<file path="src/rtl/stage_sequencer.sv">
// Single-clock stage sequencer for the multi-cycle RV32 core: one-hot FT/DC/EX/MA/WB
// enables, EX stretched by the extension ALU, MA stretched by memWait with optional timeout.
module stage_sequencer #(
    parameter int EX_MIN_CYCLES = 1,
    parameter int MEM_TIMEOUT   = 255,
    parameter int CNT_W         = 32
) (
    input  logic             CLK,
    input  logic             RST,
    input  logic             halt,
    input  logic             rwmem,
    input  logic             exUse,
    input  logic             exBusy,
    input  logic             memWait,
    output logic             enFT,
    output logic             enDC,
    output logic             enEX,
    output logic             enMA,
    output logic             enWB,
    output logic [2:0]       stage,
    output logic [CNT_W-1:0] retired,
    output logic             memTimeout
);
    typedef enum logic [2:0] {
        S_IDLE = 3'd0,
        S_FT   = 3'd1,
        S_DC   = 3'd2,
        S_EX   = 3'd3,
        S_MA   = 3'd4,
        S_WB   = 3'd5
    } state_t;

    // ex_cnt saturates, so it only needs to reach EX_MIN_CYCLES-1 and 1.
    localparam int EX_W   = $clog2(EX_MIN_CYCLES + 2);
    localparam int WAIT_W = (MEM_TIMEOUT > 1) ? $clog2(MEM_TIMEOUT + 1) : 1;
    localparam logic [WAIT_W-1:0] WAIT_LAST = WAIT_W'(MEM_TIMEOUT - 1);

    state_t            state;
    state_t            nxt;
    logic [EX_W-1:0]   ex_cnt;
    logic [WAIT_W-1:0] wait_cnt;
    logic              ex_done;
    logic              wait_expire;

    always_comb begin
        // exBusy is ignored in the ALU start cycle (ex_cnt == 0)
        ex_done     = (int'(ex_cnt) >= EX_MIN_CYCLES - 1) &&
                      (!exUse || (ex_cnt != '0 && !exBusy));
        wait_expire = (MEM_TIMEOUT != 0) && memWait && (wait_cnt == WAIT_LAST);
        nxt = state;
        case (state)
            S_IDLE:  if (!halt) nxt = S_FT;
            S_FT:    nxt = S_DC;
            S_DC:    nxt = S_EX;
            S_EX:    if (ex_done) nxt = rwmem ? S_MA : S_WB;
            S_MA:    if (!memWait || wait_expire) nxt = S_WB;
            S_WB:    nxt = halt ? S_IDLE : S_FT;
            default: nxt = S_IDLE;
        endcase
    end

    always_ff @(posedge CLK) begin
        if (RST) begin
            state      <= S_IDLE;
            stage      <= 3'd0;
            enFT       <= 1'b0;
            enDC       <= 1'b0;
            enEX       <= 1'b0;
            enMA       <= 1'b0;
            enWB       <= 1'b0;
            retired    <= '0;
            memTimeout <= 1'b0;
            ex_cnt     <= '0;
            wait_cnt   <= '0;
        end else begin
            state <= nxt;
            stage <= nxt;
            enFT  <= (nxt == S_FT);
            enDC  <= (nxt == S_DC);
            enEX  <= (nxt == S_EX);
            enMA  <= (nxt == S_MA);
            enWB  <= (nxt == S_WB);
            // WB never repeats, so nxt==WB marks exactly one retirement
            if (nxt == S_WB) retired <= retired + CNT_W'(1);
            if (state == S_EX && nxt == S_EX) begin
                if (ex_cnt != '1) ex_cnt <= ex_cnt + EX_W'(1);
            end else begin
                ex_cnt <= '0;
            end
            if (state == S_MA && nxt == S_MA) wait_cnt <= wait_cnt + WAIT_W'(1);
            else                              wait_cnt <= '0;
            if (state == S_MA && wait_expire) memTimeout <= 1'b1;
        end
    end
endmodule

</file>
<file path="config.mk">
export PLATFORM = asap7
export DESIGN_NAME = stage_sequencer
export DESIGN_NICKNAME = d
export VERILOG_FILES = /design/src/rtl/stage_sequencer.sv
export SDC_FILE = /design/constraint.sdc
export NUM_CORES = 1
export LEC_CHECK = 0
export ABC_CLOCK_PERIOD_IN_PS = 360
export BUFFER_PORTS_ARGS = -buffer_cell BUFx2_ASAP7_75t_R
export CORE_ASPECT_RATIO = 0.7
export CORE_MARGIN = 2.5
export CORE_UTILIZATION = 30
export CORNER = TC
export CTS_CLUSTER_DIAMETER = 50
export DETAILED_ROUTE_END_ITERATION = 8
export GPL_ROUTABILITY_DRIVEN = 0
export PLACE_DENSITY_LB_ADDON = 0.12
export SETUP_SLACK_MARGIN = 50.0
export SLEW_MARGIN = 20
export SYNTH_ARGS = -nofsm -noshare
export SYNTH_HDL_FRONTEND = slang
export SYNTH_SLANG_ARGS = --single-unit
</file>
<file path="constraint.sdc">
# times in ps, capacitances in fF
create_clock -name CLK -period 360 [get_ports CLK]
set_clock_uncertainty 15 [all_clocks]
set_input_delay 18 -clock CLK [delete_from_list [all_inputs] [get_ports CLK]]
set_output_delay 18 -clock CLK [all_outputs]
set_load 5 [all_outputs]
</file>
==> results.yml, run 1 <==
cts:
  clk_path_buf_depth: 2
  clock_latency_ps: 59
  htreeDepth: 2
  path_clk_slew_ps: 27
  root_buffer: "BUFx4"
  cts_made_buffers: 5
  cts.sinks: 51
  cts_tree: "built"
run:
  drv_cap: 0
timing:
  fin_tns_setup_ps: 0
  setup_viol: 0
  slew-limit-headroom_pct: 76.7
  post-route-period-util_pct: 88.0
  tightest_slew_ps: 74.4
  final_hold_viol_count: 0
  timing.fmax_mhz: 3160
  slew_violations: 0
  rsz0062_at_grt: "yes"
  hold_slack_ps: 9.69
  min_period_ps: 317
  layout_setup_ws_ps: 43.2
worst_hold_path:
  min_path_type: "in -> reg"
  min_delay_path_depth: 4
  worstHoldStart: "exBusy"
  min_to: "enEX"
pwr:
  p_clk_share_pct: 29.2
  ir_drop_mv: 1.59
  power.density_nw_per_um2: 6280
  static-leakage-power_nw: 56.0
  p_switching_mw: 0.0821
  p_int_mw: 0.240
  p_seq_share_pct: 53.3
  p_sw_share_pct: 25.5
  pwr-share-comb_pct: 17.5
  p_total_mw: 0.322
yosys:
  synth_nets: 312
  synth_warnings: 1
  synth_seq_cells: 51
  seq_area_frac_synth_pct: 39.1
  yosys.area.top_type: "DFFHQNx1"
  synth.area.top_cells: "DFFHQNx1, INVx1, AND3x1"
  synthCells: 305
  syn_area_per_cell_um2: 0.125
  post_synth_num_cell_types: 32
  ys.flop_type: "DFFHQNx1"
  ys_async_sr_fraction_pct: 0
  syn-cell-area_um2: 38.1
  synth_top_area_share_pct: 39.1
worst_setup_path:
  crit_path_end_kind: "register"
  rr_worst_depth: 7
  start_kind: "register"
  r2r_end: "wait_cnt[4]"
  arrival_ps: 349
  worstPathRequired_ps: 392
  critPathMaxFanout: 8
  path_class: "reg -> reg"
  r2r_slack_ps: 43
  r2r-start: "state[0]"
global_route:
  globalRouteOverflowTotal: 0
  grt_max_degree: 29
  grt_pass1_vias: 2992
  grt_pass1_wl_um: 1580
  grt_use_total_pct: 4.60
floorplanning:
  pin_count: 48
  rows: 34
  initial_core_util_pct: 31.0
  core_um2: 123
  die_h_um: 14.4
  fp.dieArea_um2: 266
  die_w_um: 18.5
cells_and_area:
  fin_cells: 484
  nNetsFinal: 423
  antenna_cells: 0
  area_growth_pct: 34.8
  stdcell_area_um2: 51.3
  final_layout_size_suffix_gt1_share_pct: 47.4
  fin_util_pct: 41.8
drt:
  drtAntennaViolNets: 0
  drc: 0
  drtIter0Drc: 77
  route.final.wire_length_um: 1030
  viasPerCell: 6.61
  vias: 3197
  wl_per_cell_um: 2.13
  first_pass_iters: 4
run_status:
  status: "finished clean"
placed_design:
  dpl_worst_slack_ps: 28.7
  portBuffers: 47
  placed_cell_area_um2: 43.7
  dp.final_hpwl_um: 649
  dp_cells: 420
[registers in the layout, indices dropped and copies added (netlist names)]
signal,count
enWB,1
memTimeout,1
retired,32
enDC,1
ex_cnt,2
state,3
wait_cnt,8
enEX,1
enFT,1
enMA,1
[per-layer routing]
metal	vias to the layer above	wire (µm)	global-route usage (%)
M1	1272	-	-
M2	1707	463	11.1
M3	184	426	7.77
M4	34	110	2.56
M5	0	32	1.14
M6	0	0	0
M7	-	0	0
[logic make-up after synthesis]
logic type / share of synthesized area (%)
buffers and inverters: 9.38
AND/OR/NAND/NOR: 28.6
AO/OA/AOI/OAI: 21.3
XOR/XNOR: 1.68
flip-flops: 39.1
[Yosys cell counts, drive strengths merged, types with 7 or more instances]
library cell  number
INV               53
DFFHQN            51
AND3              24
AOI21             18
OA21              18
OR4               16
AND2              14
BUF               14
OR3               14
AO21              13
NOR2              11
OR2               10
AND4               8
NAND2              7
[worst max-delay path, stage by stage (launching register included)]
cell,delay (ps)
DFFHQNx2,66
BUFx6f,24
OA211x2,36
OR3x2,45
NOR3x2,23
BUFx6f,22
AND3x2,39
OA211x2,32
[layout by cell type, fill, tap and decap left out, drive strengths merged, types with 8 or more instances in the layout]
cell type / Yosys / layout
AND2: 14 / 14
AND3: 24 / 24
AND4: 8 / 8
AO21: 13 / 13
AOI21: 18 / 18
BUF: 14 / 121
DFFHQN: 51 / 51
INV: 53 / 53
NOR2: 11 / 11
OA21: 18 / 18
OR2: 10 / 10
OR3: 14 / 14
OR4: 16 / 16
[layout make-up]
class                   count  area [µm²]
clock buffers               7       0.831
flip-flops and latches     51        14.9
repair buffers            114        10.5
well taps                  68        1.98
fillers                   652        71.6
multi-input cells         191        20.7
inverters                  53        2.39
[worst max path at each step]
stage             endpoint   startpoint  slack (ps)  depth (start not counted)
2_1_floorplan  retired[24]   retired[4]           9                          8
3_3_place_gp   retired[31]   retired[3]          27                          7
3_5_place_dp    retired[6]  wait_cnt[2]          29                          6
4_1_cts        retired[11]     state[0]          45                          8
5_1_grt        wait_cnt[4]     state[0]          35                          7
6_report       wait_cnt[4]     state[0]          43                          7
[power by group through the flow]
stage	clock network [mW]	logic (mW)	registers, mW
after detailed placement	0	0.0299	0.180
after floorplan	0	0.0264	0.178
final	0.0943	0.0563	0.172
after global placement	0	0.0298	0.180
after global routing	0.101	0.0585	0.172
after CTS	0.0960	0.0493	0.172
[timing repair]
| item | 4_1_cts | 5_1_grt |
|---|---|---|
| pin swaps | 21 | 22 |
| gates cloned | 5 | 1 |
| resized for setup | 14 | 10 |
| setup buffers | 38 | 8 |
| hold endpoints to repair | 12 | 0 |
| setup endpoints to repair | 40 | 37 |
| hold buffers | 5 | 0 |
Note: power is estimated with default switching activity, not from simulation.
==> run 2: changes to the inputs <==
--- a/config.mk
+++ b/config.mk
@@ -7,6 +7,8 @@
 export LEC_CHECK = 0
 export ABC_CLOCK_PERIOD_IN_PS = 360
 export BUFFER_PORTS_ARGS = -buffer_cell BUFx2_ASAP7_75t_R
+export CELL_PAD_IN_SITES_DETAIL_PLACEMENT = 1
+export CELL_PAD_IN_SITES_GLOBAL_PLACEMENT = 2
 export CORE_ASPECT_RATIO = 0.7
 export CORE_MARGIN = 2.5
 export CORE_UTILIZATION = 30
==> results.yml, run 2 (synthesis results as in run 1) <==
placed_design:
  dp_cells: 420
  dp.final_hpwl_um: 678
  portBuffers: 47
floorplanning:
  rows: 34
  initial_core_util_pct: 31.0
  core_um2: 123
  pin_count: 48
  fp.dieArea_um2: 266
  die_h_um: 14.4
  die_w_um: 18.5
worst_hold_path:
  worstHoldStart: "exUse"
  min_path_type: "in -> reg"
cts:
  htreeDepth: 2
  root_buffer: "BUFx4"
  cts_made_buffers: 5
  cts.sinks: 51
  path_clk_slew_ps: 28
  clk_path_buf_depth: 2
  cts_tree: "built"
  clock_latency_ps: 60
worst_setup_path:
  path_class: "reg -> reg"
  start_kind: "register"
  r2r-start: "state[2]"
  startpoint: "state[2]"
  slowest_delay_ps: 78
  crit_chain: "INVx3 -> BUFx3 -> AND4x1 -> OR3x2 -> NOR3x2 -> BUFx6f -> BUFx6f -> OR4x2 -> AND3x1"
  arrival_ps: 364
  critPathMaxFanout: 6
  crit_slowest_cell: "DFFHQNx2"
  crit_path_end_kind: "register"
  worstPathRequired_ps: 403
  path_buf_inv: 4
  crit_top_cell: "BUFx6f"
  critPathTopFamily: "simple AND/OR/NAND/NOR gates"
drt:
  viasPerCell: 6.35
  vias: 3054
  route.final.wire_length_um: 1050
  drtAntennaViolNets: 0
  first_pass_iters: 3
  wl_per_cell_um: 2.17
  drtIter0Drc: 45
  drc: 0
pwr:
  ir_drop_mv: 1.64
  static-leakage-power_nw: 53.8
  power.density_nw_per_um2: 6160
timing:
  fin_tns_setup_ps: 0
  slew-limit-headroom_pct: 75.1
  post-route-period-util_pct: 89.0
  tightest_slew_ps: 79.8
  timing.fmax_mhz: 3120
  final_hold_viol_count: 0
  rsz0062_at_grt: "yes"
  setup_viol: 0
  slew_violations: 0
  min_period_ps: 320
cells_and_area:
  fin_util_pct: 41.0
  largest_register_ffs: 32
  ff_latch_area_um2: 14.9
  reg_top3: "retired: 32 flops, wait_cnt: 8 flops, state: 3 flops"
  area_growth_pct: 32.4
  antenna_cells: 0
  fillers: 813
  top_register: "retired"
  layout_commonest_cell: "BUFx2"
  nNetsFinal: 419
  fin_cells: 481
  final_cell_mix: "BUFx2, INVx1, DFFHQNx1"
  final_layout_size_suffix_gt1_share_pct: 47.7
  multiInputGateArea_um2: 20.8
run_status:
  status: "finished clean"
run:
  drv_cap: 0
global_route:
  grt_pass1_wl_um: 1570
  globalRouteOverflowTotal: 0
  grt_max_degree: 29
  grt_use_total_pct: 4.62
  grt_pass1_vias: 2962
-- run 2: final timing paths --
check,endpoint,slack [ps],depth (start not counted)
max,retired[22],40,9
min,ex_cnt[0],11,5
max reg2reg,retired[22],40,9
min reg2reg,ex_cnt[1],52,2
-- run 2: layout make-up --
cell class	instances	area share (%)
multi-input combinational	191	41.3
sequential	51	29.6
timing repair buffer	110	18.8
inverter	53	4.74
tap	68	3.93
clock buffer	8	1.62
-- run 2: report_power, final --
| part | switching [mW] | total (mW) | leakage [nW] | internal [mW] |
|---|---|---|---|---|
| clock network | 0.0537 | 0.0919 | 0.938 | 0.0382 |
| logic | 0.0251 | 0.0468 | 41.6 | 0.0217 |
| registers | 0.00206 | 0.172 | 11.3 | 0.170 |
| total | 0.0808 | 0.311 | 53.8 | 0.230 |
-- run 2: per-stage QoR --
step / hold slack [ps] / total power [mW] / instance area [µm²] / worst slack (ps)
2_1_floorplan: 12.1 / 0.204 / 38.4 / 8.72
3_5_place_dp: 41.0 / 0.210 / 43.7 / 21.4
4_1_cts: 8.19 / 0.313 / 49.4 / 38.2
5_1_grt: 9.55 / 0.320 / 50.4 / 31.5
3_3_place_gp: 41.3 / 0.210 / 43.7 / 22.0
6_report: 10.7 / 0.311 / 50.4 / 39.5
-- run 2: timing repair --
action                     CTS  global route
resized for setup           15             2
hold buffers                 4             0
cloned                       3             1
pin swaps                   21            12
setup endpoints to repair   40            32
setup buffers               38             7
hold endpoints to repair    12             0
-- run 2: metal layers --
layer  global-route usage, %  vias up  wire length [µm]
M7                         0        -                 0
M6                         0        0                 0
M5                      1.16        0                28
M4                      2.41       28               104
M3                      8.09      128               436
M2                      10.9     1633               476
M1                         -     1265                 -
-- run 2: worst min-delay path, cell delays in order --
cell	delay, ps
BUFx2	15
BUFx2	19
NAND2x1	16
OR3x1	23
AOI21x1	10
==> run 3: changes to the inputs <==
==> constraint.sdc (replaced) <==
# times in ps, capacitances in fF
create_clock -name CLK -period 360 [get_ports CLK]
set_clock_uncertainty 15 [all_clocks]
set_input_delay 18 -clock CLK [delete_from_list [all_inputs] [get_ports CLK]]
set_output_delay 18 -clock CLK [all_outputs]
set_load 1 [all_outputs]
==> results.yml, run 3 (synthesis results as in run 1) <==
cells_and_area:
  final_cell_mix: "BUFx2, INVx1, DFFHQNx1"
  area_growth_pct: 29.0
  largest_register_ffs: 32
  fin_util_pct: 40.0
  fillers: 789
  reg_top3: "retired: 32 flops, wait_cnt: 8 flops, state: 3 flops"
  antenna_cells: 0
  layout_commonest_cell: "BUFx2"
  final_layout_size_suffix_gt1_share_pct: 46.1
  top_register: "retired"
  nNetsFinal: 412
global_route:
  grt_max_degree: 29
  grt_pass1_wl_um: 1500
  grt_use_total_pct: 4.40
  globalRouteOverflowTotal: 0
  grt_pass1_vias: 2891
worst_setup_path:
  path_class: "reg -> reg"
  worstPathRequired_ps: 393
  crit_slowest_cell: "DFFHQNx2"
  startpoint: "state[1]"
  slowest_delay_ps: 76
  start_kind: "register"
  r2r-start: "state[1]"
  critPathMaxFanout: 10
  path_buf_inv: 2
  arrival_ps: 351
  critPathTopFamily: "compound AO/OA/AOI/OAI gates"
  crit_path_end_kind: "register"
  crit_chain: "INVx1 -> OA211x2 -> OR3x2 -> OA31x2 -> BUFx3 -> AOI21x1 -> OA21x2"
timing:
  setup_viol: 0
  final_hold_viol_count: 0
  hold_slack_ps: 8.65
  slew-limit-headroom_pct: 76.2
  timing.fmax_mhz: 3140
  fin_tns_setup_ps: 0
  tightest_slew_ps: 76.1
  slew_violations: 0
  post-route-period-util_pct: 88.4
  rsz0062_at_grt: "yes"
  min_period_ps: 318
placed_design:
  portBuffers: 47
  dp.final_hpwl_um: 695
cts:
  clk_path_buf_depth: 2
  root_buffer: "BUFx4"
  cts_tree: "built"
  clock_latency_ps: 60
  cts.sinks: 51
  path_clk_slew_ps: 30
  cts_made_buffers: 5
  htreeDepth: 2
drt:
  first_pass_iters: 2
  wl_per_cell_um: 2.07
  wl_m2_um: 452
  route.final.wire_length_um: 981
  drtIter0Drc: 39
  wl_m3_um: 428
  dr_wl_m4_um: 77
  vias: 3024
  viasPerCell: 6.38
  drc: 0
  top_layer: "M5"
  drtAntennaViolNets: 0
floorplanning:
  core_um2: 123
  die_h_um: 14.4
  die_w_um: 18.5
  pin_count: 48
  rows: 34
  fp.dieArea_um2: 266
  initial_core_util_pct: 31.0
run_status:
  status: "finished clean"
run:
  drv_cap: 0
worst_hold_path:
  worstHoldStart: "RST"
  min_path_type: "in -> reg"
pwr:
  power.density_nw_per_um2: 6220
  ir_drop_mv: 1.85
  static-leakage-power_nw: 52.4
==> run 3: changes by cell type in the layout (fill, tap and decap cells not counted), sizes merged <==
cell / before / now
OA31: 6 / 4
AO211: 2 / 1
BUF: 118 / 114
==> run 3: area by class of cell <==
type | instances | area [µm²] | share of cell area [%]
Tap cell | 68 | 1.98 | 4.04
Timing Repair Buffer | 106 | 8.95 | 18.2
Multi-Input combinational cell | 188 | 20.1 | 40.9
Clock buffer | 8 | 0.860 | 1.75
Inverter | 53 | 2.33 | 4.75
Sequential cell | 51 | 14.9 | 30.3
==> run 3: worst min-delay path: cells and delay by family <==
kind	cells	cell delay (ps)
buffers and inverters	3	67
AOI/OAI and AO/OA	1	14
==> run 3: what timing repair did <==
action / in CTS / in global routing
resized for setup: 5 / 11
setup buffers: 31 / 8
endpoints found under the hold margin: 12 / 0
endpoints found under the setup margin: 40 / 40
cloned: 1 / 0
pin swaps: 16 / 14
hold buffers: 5 / 0
==> run 3: path summary, 6_finish.rpt <==
path,end,slack (ps),cells past startpoint
max,retired[14],42,7
min,retired[27],9,4
max reg2reg,retired[14],42,7
min reg2reg,ex_cnt[1],40,1
==> run 3: per-layer routing <==
layer / global-route usage (%) / up-vias
M1: - / 1243
M2: 10.5 / 1624
M3: 7.82 / 123
M4: 2.26 / 34
M5: 0.919 / 0
M6: 0 / 0
M7: 0 / -
==> run 3: stage by stage <==
| stage | worst slack [ps] | total power [mW] | std cells | area, µm² |
|---|---|---|---|---|
| after floorplan | 12.6 | 0.200 | 305 | 38.3 |
| after global placement | 22.3 | 0.206 | 421 | 43.7 |
| after detailed placement | 19.9 | 0.206 | 421 | 43.7 |
| after CTS | 42.6 | 0.304 | 466 | 48.1 |
| after global routing | 32.9 | 0.315 | 474 | 49.1 |
| final | 41.7 | 0.306 | 474 | 49.1 |
==> run 3: power by group <==
| group | total [mW] | internal, mW | switching, mW |
|---|---|---|---|
| Sequential | 0.172 | 0.170 | 0.00179 |
| Combinational | 0.0382 | 0.0181 | 0.0201 |
| Clock | 0.0959 | 0.0424 | 0.0535 |
